[config.mk]
export PLATFORM = ihp-sg13g2
export DESIGN_NAME = alu_iter_flat
export DESIGN_NICKNAME = d
export VERILOG_FILES = /design/src/rtl/alu_iter_if.sv /design/src/rtl/alu_iter.sv /design/src/flat_wrapper.sv
export SDC_FILE = /design/constraint.sdc
export NUM_CORES = 1
export LEC_CHECK = 0
export ABC_AREA = 1
export ABC_CLOCK_PERIOD_IN_PS = 1800
export BUFFER_PORTS_ARGS = -buffer_cell sg13g2_buf_2
export CORE_MARGIN = 20
export CORE_UTILIZATION = 40
export DETAILED_ROUTE_END_ITERATION = 16
export HOLD_SLACK_MARGIN = 0.1
export SETUP_SLACK_MARGIN = 0.05
export SYNTH_ARGS = -nofsm -noshare
export SYNTH_HDL_FRONTEND = slang
export SYNTH_SLANG_ARGS = --single-unit
[constraint.sdc]
create_clock -name clk_i -period 1.8 [get_ports clk_i]
set_input_delay 0.36 -clock clk_i [delete_from_list [all_inputs] [get_ports clk_i]]
set_output_delay 0.36 -clock clk_i [all_outputs]
set_load 0.005 [all_outputs]
[src/rtl/alu_iter_if.sv]
// alu_iter request/response bundle.
// master = control unit, slave = ALU.
interface alu_iter_if #(
  parameter int WIDTH = 8,
  parameter int CNT_W = $clog2(WIDTH)
);
  logic             start_i;
  logic [3:0]       ALU_op_i;
  logic [WIDTH-1:0] rs_i;
  logic [WIDTH-1:0] op2_i;
  logic [CNT_W-1:0] count_i;
  logic             carry_i;
  logic             busy_o;
  logic             done_o;
  logic [WIDTH-1:0] res_o;
  logic             carry_o;
  logic             zero_o;
  logic             negative_o;
  logic             overflow_o;
  logic             illegal_o;

  modport master (
    output start_i, ALU_op_i, rs_i,
    output op2_i, count_i, carry_i,
    input  busy_o, done_o, res_o,
    input  carry_o, zero_o, negative_o,
    input  overflow_o, illegal_o
  );

  modport slave (
    input  start_i, ALU_op_i, rs_i,
    input  op2_i, count_i, carry_i,
    output busy_o, done_o, res_o,
    output carry_o, zero_o, negative_o,
    output overflow_o, illegal_o
  );
endinterface

[src/rtl/alu_iter.sv]
// Sequential ALU: single-cycle arith/logic,
// iterative one-bit-per-clock shifts.
module alu_iter #(
  parameter int WIDTH = 8,
  parameter int CNT_W = $clog2(WIDTH)
) (
  input logic     clk_i,
  input logic     rst_i,
  alu_iter_if.slave bus
);
  localparam int MSB = WIDTH - 1;

  typedef enum logic {
    IDLE,
    SHIFT
  } state_t;

  state_t           state_q;
  logic [3:0]       op_q;
  logic [MSB:0]     work_q;
  logic [CNT_W-1:0] rem_q;

  logic         busy_q;
  logic         done_q;
  logic [MSB:0] res_q;
  logic         carry_q;
  logic         zero_q;
  logic         neg_q;
  logic         ovf_q;
  logic         ill_q;

  logic [MSB:0] a;
  logic [MSB:0] b;
  logic         cin;

  assign a   = bus.rs_i;
  assign b   = bus.op2_i;
  assign cin = bus.carry_i & bus.ALU_op_i[0];

  logic [WIDTH:0] sum;
  logic [MSB:0]   imm_res;
  logic           imm_c;
  logic           imm_v;
  logic           imm_shift;
  logic           imm_ill;

  always_comb begin
    sum       = '0;
    imm_res   = a;
    imm_c     = 1'b0;
    imm_v     = 1'b0;
    imm_shift = 1'b0;
    imm_ill   = 1'b0;
    case (bus.ALU_op_i)
      4'b0000, 4'b0001: begin
        sum = {1'b0, a} + {1'b0, b}
            + {{WIDTH{1'b0}}, cin};
        imm_res = sum[MSB:0];
        imm_c   = sum[WIDTH];
        imm_v   = (a[MSB] == b[MSB])
               && (sum[MSB] != a[MSB]);
      end
      4'b0010, 4'b0011: begin
        sum = {1'b0, a} - {1'b0, b}
            - {{WIDTH{1'b0}}, cin};
        imm_res = sum[MSB:0];
        imm_c   = sum[WIDTH];
        imm_v   = (a[MSB] != b[MSB])
               && (sum[MSB] != a[MSB]);
      end
      4'b0100: imm_res = a & b;
      4'b0101: imm_res = a | b;
      4'b0110: imm_res = a ^ b;
      4'b0111: imm_res = a & ~b;
      4'b1000, 4'b1001, 4'b1010,
      4'b1011, 4'b1100: begin
        // count=0 shift: passthrough, carry_i kept
        imm_shift = 1'b1;
        imm_res   = a;
        imm_c     = bus.carry_i;
      end
      default: imm_ill = 1'b1;
    endcase
  end

  logic [MSB:0] step_res;
  logic         step_out;

  always_comb begin
    step_res = work_q;
    step_out = work_q[0];
    case (op_q)
      4'b1000: begin
        step_res = {work_q[MSB-1:0], 1'b0};
        step_out = work_q[MSB];
      end
      4'b1001: begin
        step_res = {1'b0, work_q[MSB:1]};
        step_out = work_q[0];
      end
      4'b1010: begin
        step_res = {work_q[MSB-1:0], work_q[MSB]};
        step_out = work_q[MSB];
      end
      4'b1011: begin
        step_res = {work_q[0], work_q[MSB:1]};
        step_out = work_q[0];
      end
      default: begin
        step_res = {work_q[MSB], work_q[MSB:1]};
        step_out = work_q[0];
      end
    endcase
  end

  always_ff @(posedge clk_i) begin
    if (rst_i) begin
      state_q <= IDLE;
      op_q    <= '0;
      work_q  <= '0;
      rem_q   <= '0;
      busy_q  <= 1'b0;
      done_q  <= 1'b0;
      res_q   <= '0;
      carry_q <= 1'b0;
      zero_q  <= 1'b1;
      neg_q   <= 1'b0;
      ovf_q   <= 1'b0;
      ill_q   <= 1'b0;
    end else begin
      done_q <= 1'b0;
      ill_q  <= 1'b0;
      case (state_q)
        IDLE: begin
          if (bus.start_i) begin
            if (imm_ill) begin
              done_q <= 1'b1;
              ill_q  <= 1'b1;
            end else if (imm_shift &&
                         bus.count_i != '0) begin
              op_q    <= bus.ALU_op_i;
              work_q  <= a;
              rem_q   <= bus.count_i;
              busy_q  <= 1'b1;
              state_q <= SHIFT;
            end else begin
              res_q   <= imm_res;
              carry_q <= imm_c;
              zero_q  <= (imm_res == '0);
              neg_q   <= imm_res[MSB];
              ovf_q   <= imm_v;
              done_q  <= 1'b1;
            end
          end
        end
        SHIFT: begin
          if (rem_q == CNT_W'(1)) begin
            res_q   <= step_res;
            carry_q <= step_out;
            zero_q  <= (step_res == '0);
            neg_q   <= step_res[MSB];
            ovf_q   <= 1'b0;
            done_q  <= 1'b1;
            busy_q  <= 1'b0;
            state_q <= IDLE;
          end else begin
            work_q <= step_res;
            rem_q  <= rem_q - CNT_W'(1);
          end
        end
        default: state_q <= IDLE;
      endcase
    end
  end

  assign bus.busy_o     = busy_q;
  assign bus.done_o     = done_q;
  assign bus.res_o      = res_q;
  assign bus.carry_o    = carry_q;
  assign bus.zero_o     = zero_q;
  assign bus.negative_o = neg_q;
  assign bus.overflow_o = ovf_q;
  assign bus.illegal_o  = ill_q;
endmodule

[src/flat_wrapper.sv]
// flat-port wrapper written by rule: the top's interface ports become plain ports
module alu_iter_flat 
#(
  parameter int WIDTH = 8,
  parameter int CNT_W = $clog2(WIDTH)
)
  (clk_i, rst_i, bus_start_i, bus_ALU_op_i, bus_rs_i, bus_op2_i, bus_count_i, bus_carry_i, bus_busy_o, bus_done_o, bus_res_o, bus_carry_o, bus_zero_o, bus_negative_o, bus_overflow_o, bus_illegal_o);
  alu_iter_if #(.WIDTH(WIDTH), .CNT_W(CNT_W)) bus_i ();
  input logic clk_i;
  input logic rst_i;
  input wire logic [$bits(bus_i.start_i)-1:0] bus_start_i;
  input wire logic [$bits(bus_i.ALU_op_i)-1:0] bus_ALU_op_i;
  input wire logic [$bits(bus_i.rs_i)-1:0] bus_rs_i;
  input wire logic [$bits(bus_i.op2_i)-1:0] bus_op2_i;
  input wire logic [$bits(bus_i.count_i)-1:0] bus_count_i;
  input wire logic [$bits(bus_i.carry_i)-1:0] bus_carry_i;
  output wire logic [$bits(bus_i.busy_o)-1:0] bus_busy_o;
  output wire logic [$bits(bus_i.done_o)-1:0] bus_done_o;
  output wire logic [$bits(bus_i.res_o)-1:0] bus_res_o;
  output wire logic [$bits(bus_i.carry_o)-1:0] bus_carry_o;
  output wire logic [$bits(bus_i.zero_o)-1:0] bus_zero_o;
  output wire logic [$bits(bus_i.negative_o)-1:0] bus_negative_o;
  output wire logic [$bits(bus_i.overflow_o)-1:0] bus_overflow_o;
  output wire logic [$bits(bus_i.illegal_o)-1:0] bus_illegal_o;
  assign bus_i.start_i = bus_start_i;
  assign bus_i.ALU_op_i = bus_ALU_op_i;
  assign bus_i.rs_i = bus_rs_i;
  assign bus_i.op2_i = bus_op2_i;
  assign bus_i.count_i = bus_count_i;
  assign bus_i.carry_i = bus_carry_i;
  assign bus_busy_o = bus_i.busy_o;
  assign bus_done_o = bus_i.done_o;
  assign bus_res_o = bus_i.res_o;
  assign bus_carry_o = bus_i.carry_o;
  assign bus_zero_o = bus_i.zero_o;
  assign bus_negative_o = bus_i.negative_o;
  assign bus_overflow_o = bus_i.overflow_o;
  assign bus_illegal_o = bus_i.illegal_o;
  alu_iter #(.WIDTH(WIDTH), .CNT_W(CNT_W)) u_core (.clk_i(clk_i), .rst_i(rst_i), .bus(bus_i));
endmodule
== Yosys cells after proc, flatten, opt, wreduce, memory -nomap -nowiden ==
Cells that the tools add are included.
Word-level totals
  register bits: 31
  memories: 0
  RAM bits: 0
  output and inout port bits: 15
  bits in latches: 0
  input bits: 27
  memory bits (read-only): 0
Cells by class
  reduce and logical (&&, ||, !) cells: 17
  $lt $le $gt $ge: 0
  multiply operators: 0
  mux-type cells: 56
  bitwise operators: 8
  add/sub/neg operators: 5
  equality and inequality tests: 27
  shift operators: 0
  divide/modulo/power cells: 0
Operator list (count)
  $mux 8: 8
  $pmux 8 s6: 1
  $eq 4x4->1 const B: 9
  $pmux 8 s2: 2
  $pmux 8 s4: 1
  $mux 1: 30
  $and 8x8->8: 2
  $eq 4x3->1 const B: 4
  $logic_not 8->1: 2
  $pmux 1 s2: 8
  $reduce_and 4->1: 4
  $reduce_or 13->1: 1
  $mux 3: 4
  $ne 2x2->1 const B: 5
  $add 8x8->9: 1
  $add 9x1->9: 1
  $sub 8x8->9: 1
  $sub 9x1->9: 1
  $eq 4x2->1 const B: 2
  $not 8->8: 1
  $or 8x8->8: 1
  $xor 8x8->8: 1
  $pmux 3 s2: 1
  $reduce_or 2->1: 3
  other kinds (14): 19

== Longest topological paths before layout ==
Gate-level depths: netlist (run 1).
  depth in word-level cells: 9
  gate-level depth with buffers: 22
  mapped depth without buffers: 22

== Worst setup path after synthesis (run 1) ==
OpenSTA, ideal clock, no wires.
  kind: input-to-reg
  from: in bus_rs_i[0]
  to: reg u_core.zero_q (netlist: u_core.bus.zero_o)
  setup slack: 0.236 ns
  library setup time: 0.118 ns
  stages on the path: 21
  buffers on the path: 0
  arrival time: 1.446 ns
  data required time: 1.682 ns
  cell sequence: inv_4 > nand2_2 > nand2_2 > nand3_1 > a21oi_2 > nand2_2 > nand2_2 > nand2_2 > nand2_2 > nand2_2 > nand2_2 > nand2_2 > nand2_2 > nand3_1 > nand3_1 > nand2_2 > nor2_2 > nand2_2 > nand2_2 > nand2_2 > nand2_2
On the way
  word-level cells in the longest chain between the ends: 8
Ends and longest elaborated chain
  from (decl): line flat_wrapper.sv:13  | input wire logic [$bits(bus_i.rs_i)-1:0] bus_rs_i;
  $sub 8x8->9 / $add 8x8->9 (equally long branches): line alu_iter.sv:64, alu_iter.sv:56
  $sub 9x1->9 / $add 9x1->9 (equally long branches): line alu_iter.sv:65, alu_iter.sv:57
  $pmux 8 s6 *: line alu_iter.sv:54  | case (bus.ALU_op_i)
  $logic_not 8->1 *: line alu_iter.sv:149  | zero_q <= (imm_res == '0);
  $mux 1 *: line alu_iter.sv:139  | end else if (imm_shift &&
  $mux 1 *: line alu_iter.sv:136  | if (imm_ill) begin
  $mux 1 *: line alu_iter.sv:135  | if (bus.start_i) begin
  $pmux 1 s2 *: line alu_iter.sv:133  | case (state_q)
  to (signal assigned): line alu_iter.sv:149
  to (signal assigned): line alu_iter.sv:160  | zero_q <= (step_res == '0);
  to (decl): line alu_iter.sv:27  | logic zero_q;
Every way passes the cells marked *; elsewhere a longest branch is shown, timed or not. The select of a mux whose other input is x is not followed.
A chain may end at the register's enable or synchronous reset.

== Final worst setup path (run 1) ==
  from: in bus_ALU_op_i[0]
  to: reg u_core.zero_q (netlist: u_core.bus.zero_o)
On the way
  word-level cells in the longest chain between the ends: 8
Ends and longest elaborated chain
  from (decl): line flat_wrapper.sv:12  | input wire logic [$bits(bus_i.ALU_op_i)-1:0] bus_ALU_op_i;
  $and 1x1->1 (tied with other cells): line alu_iter.sv:38  | assign cin = bus.carry_i & bus.ALU_op_i[0];
  $sub 9x1->9 (tied with other cells): line alu_iter.sv:65  | - {{WIDTH{1'b0}}, cin};
  $pmux 8 s6: line alu_iter.sv:54
  $logic_not 8->1: line alu_iter.sv:149
  $mux 1: line alu_iter.sv:139
  $mux 1: line alu_iter.sv:136
  $mux 1: line alu_iter.sv:135
  $pmux 1 s2: line alu_iter.sv:133
Several ways; a longest one is shown, not always the timed one. The select of a mux whose other input is x is not followed.

==> impl_metrics.csv, run 1 <==
group,metric,value,unit
layout,drive_gt1_frac,0.1757,
setup_path,reg2reg_depth,9,
layout,diodes,0,
clocking,cts_hold_buf,0,
worst_hold_path,hold_class,"input port to flop",
layout,final_util,0.5017,
clocking,cts_setup_buffers,0,
floorplanning,rows,28,
floorplanning,fp.dieW,149.5,um
clocking,clkTransAtPathRegs,0.04,ns
setup_path,crit_buf_inv,1,
synthesis,syn_inst,418,
synthesis,yosys_warnings,1,
synthesis,synth.area.top_cells,"dfrbpq_1 31%, nand2_1 9.5%, a21oi_1 8.7%, o21ai_1 8.3%, inv_1 6.7%",
run_status,outcome,"finished, final reports clean",
sta,whs,0.2822,ns
sta,hold_viol_final,0,
floorplanning,ios,42,
layout,stdcell_count,535,
setup_path,rrSetupSlack,0.30,ns
place,port_buffers,41,
setup_path,critPathLaunchType,"input port",
setup_path,crit_arrival,1.73,ns
synthesis,yosysSeqAreaShare,0.3066,
synthesis,netlist_area,4794,sq um
layout,nets,562,
floorplanning,tap_cells,0,
detailed_routing,routed_wl,10780,um
power_and_ir_drop,power,1.694,mW
setup_path,crit_path_end,"u_core.bus.zero_o$_SDFFE_PP1P_",
place,place_congestion,0.5114,
floorplanning,start_util,0.4157,
layout,num-fill-cells,761,
place,dpl_cell_area,5645,sq um
setup_path,cp_max_fo,6,
grt,track_usage,0.07004,
sta,slew-limit-headroom,0.8658,
setup_path,path_class,"input port to flop",
grt,overflow,0,
worst_hold_path,hp-start,"rst_i",
sta,final.setup_skew,0.005026,ns
grt,busiest_layer,"Metal2",
place,placed_cells,524,
setup_path,r2r-start,"u_core.op_q[3]$_SDFFE_PP0P_",
clocking,clockBufferDepth,2,
clocking,cts_tree,"built",
synthesis,yosysTopAreaCellShare,0.3066,
setup_path,cpPeakStageDelay,0.18,ns
setup_path,cp.required,1.91,ns
clocking,clkLatencyLatePin,0.23,ns
setup_path,path_delay_family,"simple AND/OR/NAND/NOR gates",
sta,worstMarginPinSlew,0.3365,ns
grt,antenna_found_initial,0,
sta,drv_fanout,0,
setup_path,cp_num_cells,20,
layout,area_growth,20.70,%
setup_path,cp-startpoint,"bus_ALU_op_i[0]",
layout,finalInstanceArea,5786,sq um
clocking,cts_root_buffer,"buf_4",
setup_path,worstPathCellList,"buf_2 -> nand2_2 -> nand2_2 -> nand3_1 -> a21oi_2 -> nand2_2 -> nand2_2 -> nand2_2 -> nand2_2 -> nand2_2 -> nand2_2 -> nand2_2 -> nand2_2 -> nand2_1 -> o21ai_1 -> nor3_2 -> nand2_2 -> nand2_2 -> nand2_2 -> nand2_2",
sta,fmax,0.6194,GHz
synthesis,ys_ff_latch,30,
floorplanning,core-area,11530,sq um
sta,slew_viol_final,0,
synthesis,synth_top_cell_by_area,"dfrbpq_1",
job,drv_cap,0,
clocking,cts_buffers,9,
sta,rsz0062_at_grt,"false",
grt,grt_max_degree,9,
power_and_ir_drop,leakagePower,370.9,nW
sta,fin_crit,1.614,ns
clocking,ctsResizeCount,0,
detailed_routing,vias_per_cell,5.437,
grt,metal2_usage,0.1798,
detailed_routing,drtAntennaViolNets,0,
grt,grtUsagemetal3,0.1088,
grt,grt_pass1_wl,17630,um
place,dpl.hpwl,9217,um
synthesis,synth_cell_types,28,
floorplanning,die_h,149.5,um
power_and_ir_drop,ir_drop,3780,uV
synthesis,syn_area_per_cell,11.47,sq um
power_and_ir_drop,powerDensity,292.8,nW/um^2
detailed_routing,drc,0,
detailed_routing,wl_per_cell,20.14,um
sta,setup_viol,0,
floorplanning,die_area,22340,sq um
setup_path,path_common_cell,"nand2_2",
grt,grt_pass1_vias,2998,
detailed_routing,vias,2909,
grt,grt_util_metal4,0,
setup_path,cp-end-kind,"flop",
detailed_routing,first_iter_violations,174,
clocking,clock-sinks,30,
sta,fin_crit_sh,0.8969,
detailed_routing,drtPass1Iterations,4,
setup_path,slowest_stage,"o21ai_1",
clocking,htree_levels,3,
setup_path,r2r_end,"u_core.bus.zero_o$_SDFFE_PP1P_",
flip-flops by register name (all words and copies together) (netlist names):
name / flops
u_core.bus.busy_o: 1
u_core.bus.carry_o: 1
u_core.bus.done_o: 1
u_core.bus.illegal_o: 1
u_core.bus.overflow_o: 1
u_core.bus.res_o: 8
u_core.bus.zero_o: 1
u_core.op_q: 4
u_core.rem_q: 3
u_core.state_q: 1
u_core.work_q: 8
layer usage:
metal | wire length [um] | part of all wire
Metal5 | 0 | 0
Metal4 | 381 | 0.035
Metal3 | 4709 | 0.44
Metal2 | 5685 | 0.53
cell type report:
type / instances / area [sq um] / share of cell area
Sequential cell: 30 / 1470 / 0.2540
Inverter: 63 / 357.4 / 0.06177
Tie cell: 30 / 217.7 / 0.03763
Clock inverter: 2 / 10.89 / 0.001881
Multi-Input combinational cell: 315 / 2894 / 0.5002
Clock buffer: 9 / 130.6 / 0.02258
Timing Repair Buffer: 86 / 705.8 / 0.1220
Yosys cell counts:
| cell type | n |
|---|---|
| nor2_1 | 35 |
| nor4_2 | 2 |
| nand2b_1 | 9 |
| nor3_2 | 1 |
| a21oi_2 | 2 |
| inv_4 | 2 |
| nand3_1 | 33 |
| xor2_1 | 2 |
| mux2_1 | 1 |
| nor2_2 | 4 |
| inv_1 | 59 |
| o21ai_1 | 44 |
| nor4_1 | 2 |
| a22oi_1 | 11 |
| dfrbpq_1 | 30 |
| inv_2 | 2 |
| xnor2_1 | 6 |
| a21oi_1 | 46 |
| nor3_1 | 12 |
| a21o_1 | 3 |
| nor2b_1 | 4 |
| nand2_1 | 63 |
| buf_1 | 9 |
| nand4_1 | 3 |
| a221oi_1 | 2 |
| tiehi | 1 |
| nand3b_1 | 3 |
| nand2_2 | 27 |
cell families (layout without fill, tap and decap cells):
| logic type | Yosys count | in the layout | share of synthesized area |
|---|---|---|---|
| AND/OR/NAND/NOR | 198 | 198 | 0.3604 |
| AO/OA/AOI/OAI | 108 | 108 | 0.2153 |
| buffers and inverters | 72 | 160 | 0.08820 |
| flip-flops | 30 | 30 | 0.3066 |
| XOR/XNOR | 8 | 8 | 0.02423 |
| other | 1 | 30 | 0.001514 |
| multiplexers | 1 | 1 | 0.003785 |
placed cells by master (no fill, tap or decap), drive strengths merged:
cell type and count:
buf 95, nand2 90, inv 65, a21oi 48, o21ai 44, nor2 39, nand3 33, dfrbpq 30
tiehi 30, nor3 13, a22oi 11, nand2b 9, xnor2 6, nor2b 4, nor4 4, nand3b 3
nand4 3, a21o 3, a221oi 2, xor2 2, mux2 1
worst min-delay path by stage:
stage | to | slack [ns] | cells past startpoint
after floorplan | u_core.work_q[6]$_SDFFE_PP0P_ | 0.28 | 2
after global placement | u_core.bus.busy_o$_SDFFE_PP0P_ | 0.30 | 2
after detailed placement | u_core.bus.busy_o$_SDFFE_PP0P_ | 0.30 | 2
after CTS | u_core.rem_q[0]$_SDFFE_PP0P_ | 0.28 | 2
after global routing | u_core.rem_q[0]$_SDFFE_PP0P_ | 0.27 | 2
final | u_core.rem_q[0]$_SDFFE_PP0P_ | 0.28 | 2
report_power, final:
group	internal (mW)	switching (mW)
combinational	0.143	0.235
sequential	0.954	0.0168
clock	0.185	0.160
total	1.28	0.412
per-stage QoR:
| stage | worst slack, ns | setup TNS, ns |
|---|---|---|
| 6_report | 0.1857 | 0 |
| 3_3_place_gp | -0.01208 | -0.01208 |
| 3_5_place_dp | -0.05614 | -0.1063 |
| 5_1_grt | 0.05625 | 0 |
| 2_1_floorplan | 0.2363 | 0 |
| 4_1_cts | 0.1833 | 0 |
Note: power is estimated with default switching activity, not from simulation.
==> run 2, diff against run 1 <==
--- a/config.mk
+++ b/config.mk
@@ -12,6 +12,7 @@
 export CORE_UTILIZATION = 40
 export DETAILED_ROUTE_END_ITERATION = 16
 export HOLD_SLACK_MARGIN = 0.1
+export REMOVE_ABC_BUFFERS = 1
 export SETUP_SLACK_MARGIN = 0.05
 export SYNTH_ARGS = -nofsm -noshare
 export SYNTH_HDL_FRONTEND = slang
==> run 2 against run 1 <==
Net effect:
- sequential power about the same
- first-iteration DRC count decreased by 25%
- combinational power increased by 1%
- utilization unchanged
- clock skew decreased by 0.0010 ns
- critical path type unchanged
- largest power group unchanged
==> impl_metrics.csv, run 2 (synthesis gave the netlist of run 1 again) <==
group,metric,value,unit
detailed_routing,first_iter_violations,131,
detailed_routing,routed_wl,10810,um
setup_path,cp_max_fo,4,
floorplanning,die_area,22340,sq um
sta,hold_viol_final,0,
setup_path,path_delay_family,"simple AND/OR/NAND/NOR gates",
sta,setup_viol,0,
detailed_routing,drtAntennaViolNets,0,
layout,drive_gt1_frac,0.1738,
layout,final_common_cell,"nand2_1",
detailed_routing,drtPass1Iterations,4,
power_and_ir_drop,ir_drop,3173,uV
clocking,clkLatencyLatePin,0.22,ns
grt,grt_pass1_wl,17180,um
detailed_routing,vias_per_cell,5.561,
power_and_ir_drop,powerDensity,292.7,nW/um^2
grt,track_usage,0.06790,
job,drv_cap,0,
floorplanning,fp.dieW,149.5,um
floorplanning,start_util,0.4157,
floorplanning,core-area,11530,sq um
floorplanning,rows,28,
setup_path,path_class,"input port to flop",
layout,num-fill-cells,753,
power_and_ir_drop,sw_frac_of_total,0.2425,
layout,nets,562,
detailed_routing,drt-metal2-wl,5821,um
clocking,cts_hold_buf,0,
sta,worstMarginPinSlew,0.3112,ns
sta,slew-limit-headroom,0.8759,
sta,fin_crit_sh,0.8995,
sta,fin_crit,1.619,ns
detailed_routing,wl_metal3,4695,um
setup_path,cpPeakStageDelay,0.13,ns
sta,slew_viol_final,0,
place,placed_cells,521,
setup_path,slowest_stage,"nand3_1",
setup_path,worstPathCellList,"buf_2 -> inv_4 -> nand2_2 -> nand2_2 -> nand2_2 -> nand2_2 -> nand2_2 -> nand3_1 -> nand3_1 -> nand2_1 -> nand2_2 -> nand2_2 -> nand2_2 -> nand3_1 -> nand2_2 -> nand2_2 -> nand2_2 -> nor2_2 -> nor2_2 -> nand2_2 -> nand2_2 -> nand2_2 -> nand2_2",
detailed_routing,vias,2975,
grt,overflow,0,
run_status,outcome,"finished, final reports clean",
clocking,cts_tree,"built",
layout,area_growth,20.70,%
layout,final_util,0.5017,
sta,rsz0062_at_grt,"false",
layout,diodes,0,
setup_path,cp-end-kind,"flop",
setup_path,crit_arrival,1.72,ns
clocking,htree_levels,3,
detailed_routing,wl_per_cell,20.20,um
floorplanning,die_h,149.5,um
setup_path,cp.required,1.90,ns
power_and_ir_drop,intPower,1.282,mW
clocking,clockBufferDepth,2,
clocking,cts_buffers,9,
detailed_routing,metal4_wirelength,291,um
setup_path,path_common_cell,"nand2_2",
place,port_buffers,41,
power_and_ir_drop,power.switching,410.6,uW
layout,mostFrequentLayoutCells,"62 x nand2_1, 60 x inv_1, 46 x a21oi_1",
setup_path,critPathLaunchType,"input port",
power_and_ir_drop,p_seq_frac,0.573,
sta,drv_fanout,0,
floorplanning,ios,42,
grt,antenna_found_initial,0,
grt,grt_pass1_vias,2948,
power_and_ir_drop,power_frac_comb,0.226,
grt,grt_max_degree,9,
setup_path,crit_buf_inv,2,
power_and_ir_drop,leakagePower,370.8,nW
power_and_ir_drop,power,1.693,mW
worst_hold_path,hold_class,"input port to flop",
floorplanning,tap_cells,0,
layout,stdcell_count,535,
sta,final.setup_skew,0.004013,ns
clocking,clock-sinks,30,
sta,fmax,0.6176,GHz
sta,fin_tns_setup,0,ns
power_and_ir_drop,p_clk_frac,0.201,
clocking,clkTransAtPathRegs,0.04,ns
clocking,cts_root_buffer,"buf_4",
place,place_congestion,0.5189,
detailed_routing,drc,0,
place,dpl.hpwl,9234,um
## run 2: cell types whose count changed in the layout (fill, tap and decap cells not counted)
cell	before	now
buf_2	45	42
nand2_2	27	28
nand2_1	63	62
inv_2	2	3
buf_1	41	44
inv_1	61	60
## run 2: worst paths after layout
kind	startpoint	to	slack, ns	cells past startpoint
hold / removal	rst_i	u_core.bus.res_o[1]$_SDFFE_PP0P_	0.30	2
hold reg to reg	u_core.work_q[6]$_SDFFE_PP0P_	u_core.work_q[6]$_SDFFE_PP0P_	0.30	2
setup / recovery	bus_op2_i[0]	u_core.bus.zero_o$_SDFFE_PP1P_	0.18	23
setup reg to reg	u_core.op_q[3]$_SDFFE_PP0P_	u_core.bus.zero_o$_SDFFE_PP1P_	0.29	9
## run 2: what timing repair did
item | in CTS | in global routing
setup buffers | 0 | 3
setup endpoints to repair | 0 | 2
gates resized for setup | 0 | 2
## run 2: power groups by stage
stage          clock (mW)  sequential, mW  combinational, mW
2_1_floorplan           0           0.978              0.238
3_3_place_gp            0           0.980              0.371
3_5_place_dp            0           0.980              0.376
4_1_cts             0.349           0.971              0.377
5_1_grt             0.378           0.973              0.429
6_report            0.341           0.970              0.383
## run 2: final cells by class
type / count / area (sq um) / share of cell area
clock inverter: 2 / 10.89 / 0.001881
multi-input combinational: 315 / 2898 / 0.5008
inverter: 63 / 359.3 / 0.06209
tie: 30 / 217.7 / 0.03763
clock buffer: 9 / 130.6 / 0.02258
sequential: 30 / 1470 / 0.2540
timing repair buffer: 86 / 700.4 / 0.1210
## run 2: per-layer routing
layer | track usage | vias up | part of all wire
Metal1 | - | 1619 | -
Metal2 | 0.1744 | 1301 | 0.54
Metal3 | 0.1055 | 55 | 0.43
Metal5 | 0 | - | 0
Metal4 | 0 | 0 | 0.027
## run 2: worst reg2reg max path: cells and delay by family (launching register included)
family	cells	stage delay [ns]
buffers and inverters	2	0.29
DFF	1	0.17
and+or+nand+nor	6	0.79
AOI/OAI and AO/OA	1	0.14
## run 2: through the flow
step	hold WS, ns	area [sq um]	setup slack, ns
global placement	0.2961	5617	-0.004848
global route	0.2844	5786	0.04606
floorplan	0.2770	4939	0.1728
detailed placement	0.2962	5617	-0.03775
finish	0.3006	5786	0.1809
CTS	0.2869	5759	0.1867
==> run 3, diff against run 2 <==
--- a/config.mk
+++ b/config.mk
@@ -7,10 +7,10 @@
 export LEC_CHECK = 0
 export ABC_AREA = 1
 export ABC_CLOCK_PERIOD_IN_PS = 1800
-export BUFFER_PORTS_ARGS = -buffer_cell sg13g2_buf_2
 export CORE_MARGIN = 20
 export CORE_UTILIZATION = 40
 export DETAILED_ROUTE_END_ITERATION = 16
+export DONT_BUFFER_PORTS = 1
 export HOLD_SLACK_MARGIN = 0.1
 export REMOVE_ABC_BUFFERS = 1
 export SETUP_SLACK_MARGIN = 0.05
==> run 3 against run 2 <==
Net effect:
- non-clock buffer count fell by 60
- sequential power rose by 0.5%
- die area did not move
- critical endpoint unchanged
==> impl_metrics.csv, run 3 (synthesis gave the netlist of run 1 again) <==
group,metric,value,unit
sta,slew-limit-headroom,0.8319,
sta,setup_viol,0,
layout,area_growth,10.03,%
setup_path,r2r-start,"u_core.op_q[3]$_SDFFE_PP0P_",
grt,grt_pass1_vias,2858,
power_and_ir_drop,leakagePower,402.9,nW
detailed_routing,drc,0,
sta,rsz0062_at_grt,"false",
place,port_buffers,0,
clocking,cts_tree,"built",
grt,overflow,0,
detailed_routing,vias,2845,
setup_path,rrSetupSlack,0.38,ns
layout,drive_gt1_frac,0.1095,
sta,slew_viol_final,0,
power_and_ir_drop,power_frac_comb,0.194,
grt,grt_pass1_wl,17190,um
clocking,cts_hold_buf,0,
layout,nets,502,
detailed_routing,first_iter_violations,180,
sta,final.setup_skew,0.006868,ns
floorplanning,start_util,0.4157,
detailed_routing,vias_per_cell,5.989,
layout,final_util,0.4574,
floorplanning,fp.dieW,149.5,um
clocking,ctsResizeCount,0,
sta,fin_tns_setup,0,ns
run_status,outcome,"finished, final reports clean",
worst_hold_path,hold_class,"input port to flop",
power_and_ir_drop,sw_frac_of_total,0.2365,
floorplanning,die_area,22340,sq um
detailed_routing,wl_per_cell,22.92,um
layout,final_common_cell,"nand2_1",
sta,hold_viol_final,0,
setup_path,reg2reg_depth,9,
sta,worstMarginPinSlew,0.4216,ns
clocking,cts_setup_buffers,0,
worst_hold_path,hp-start,"rst_i",
detailed_routing,drtAntennaViolNets,0,
clocking,htree_levels,3,
detailed_routing,drtPass1Iterations,4,
clocking,clockBufferDepth,2,
power_and_ir_drop,ir_drop,2661,uV
place,dpl.hpwl,9029,um
sta,whs,0.1859,ns
place,post-place-ws,0.05895,ns
worst_hold_path,whs_path_depth,1,
clocking,clkLatencyLatePin,0.22,ns
floorplanning,ios,42,
floorplanning,die_h,149.5,um
setup_path,cp-end-kind,"flop",
sta,fin_crit,1.550,ns
setup_path,cp_max_fo,4,
clocking,cts_root_buffer,"buf_4",
setup_path,path_class,"input port to flop",
grt,track_usage,0.06995,
setup_path,r2r_end,"u_core.bus.zero_o$_SDFFE_PP1P_",
setup_path,crit_arrival,1.65,ns
setup_path,critPathLaunchType,"input port",
layout,diodes,0,
place,place_congestion,0.5287,
clocking,clkTransAtPathRegs,0.04,ns
layout,mostFrequentLayoutCells,"63 x nand2_1, 61 x inv_1, 46 x a21oi_1",
detailed_routing,routed_wl,10890,um
floorplanning,core-area,11530,sq um
sta,drv_fanout,0,
clocking,cts_buffers,9,
power_and_ir_drop,intPower,1.251,mW
sta,worst_slack,0.2500,ns
floorplanning,tap_cells,0,
place,placed_cells,464,
power_and_ir_drop,p_clk_frac,0.211,
floorplanning,rows,28,
power_and_ir_drop,power.switching,387.6,uW
grt,antenna_found_initial,0,
clocking,clock-sinks,30,
sta,fin_crit_sh,0.8611,
power_and_ir_drop,p_seq_frac,0.595,
layout,stdcell_count,475,
grt,grt_max_degree,18,
sta,fmax,0.6452,GHz
setup_path,cp.required,1.90,ns
power_and_ir_drop,powerDensity,310.8,nW/um^2
job,drv_cap,0,
worst_hold_path,min_to,"u_core.bus.res_o[1]$_SDFFE_PP0P_",
[run 3: per-layer routing]
layer | share of wire | routed length (um) | track usage | up-vias
Metal5 | 0.0031 | 34 | 0 | -
Metal4 | 0.044 | 474 | 0.003357 | 2
Metal3 | 0.44 | 4803 | 0.1093 | 73
Metal2 | 0.51 | 5573 | 0.1754 | 1272
Metal1 | - | - | - | 1498
[run 3: how the worst max path moves through the flow]
stage	from	to	slack, ns	cells past startpoint
floorplan	u_core.state_q$_SDFF_PP0_	u_core.rem_q[2]$_SDFFE_PP0P_	0.17	8
global placement	bus_op2_i[0]	u_core.bus.zero_o$_SDFFE_PP1P_	0.06	18
detailed placement	bus_op2_i[0]	u_core.bus.zero_o$_SDFFE_PP1P_	0.06	20
CTS	bus_op2_i[0]	u_core.bus.zero_o$_SDFFE_PP1P_	0.29	20
global route	bus_op2_i[0]	u_core.bus.zero_o$_SDFFE_PP1P_	0.16	20
finish	bus_op2_i[0]	u_core.bus.zero_o$_SDFFE_PP1P_	0.25	20
[run 3: area by class of cell]
class,count,area (sq um)
clock buffers,9,130.6
clock inverters,2,10.89
fillers,756,6258
inverters,63,357.4
multi-input cells,315,2894
flip-flops and latches,30,1470
tie cells,30,217.7
repair buffers,26,194.1
[run 3: power groups by stage]
stage / clock network [mW] / logic, mW / registers, mW
after floorplan: 0 / 0.238 / 0.978
after global placement: 0 / 0.310 / 0.986
after detailed placement: 0 / 0.312 / 0.986
after CTS: 0.358 / 0.313 / 0.977
after global routing: 0.390 / 0.358 / 0.979
final: 0.347 / 0.318 / 0.975
[run 3: critical path, cell delays in order]
cell,delay [ns]
inv_4,0.02
nand2_2,0.06
nand2_1,0.06
nand2_2,0.07
nand2_2,0.04
nand2_2,0.07
nand3_1,0.06
nand3_1,0.16
nand2_1,0.08
nand2_2,0.06
nand2_2,0.04
nand2_2,0.05
nand2_1,0.05
xor2_1,0.11
nor2_1,0.07
nor3_2,0.11
nand2_2,0.07
nand2_2,0.03
nand2_2,0.05
nand2_2,0.03
[run 3: per-stage QoR]
step | cell area, sq um | power, mW
after floorplan | 4939 | 1.216
after global placement | 5133 | 1.295
after detailed placement | 5133 | 1.298
after CTS | 5274 | 1.648
after global routing | 5274 | 1.727
final | 5274 | 1.639
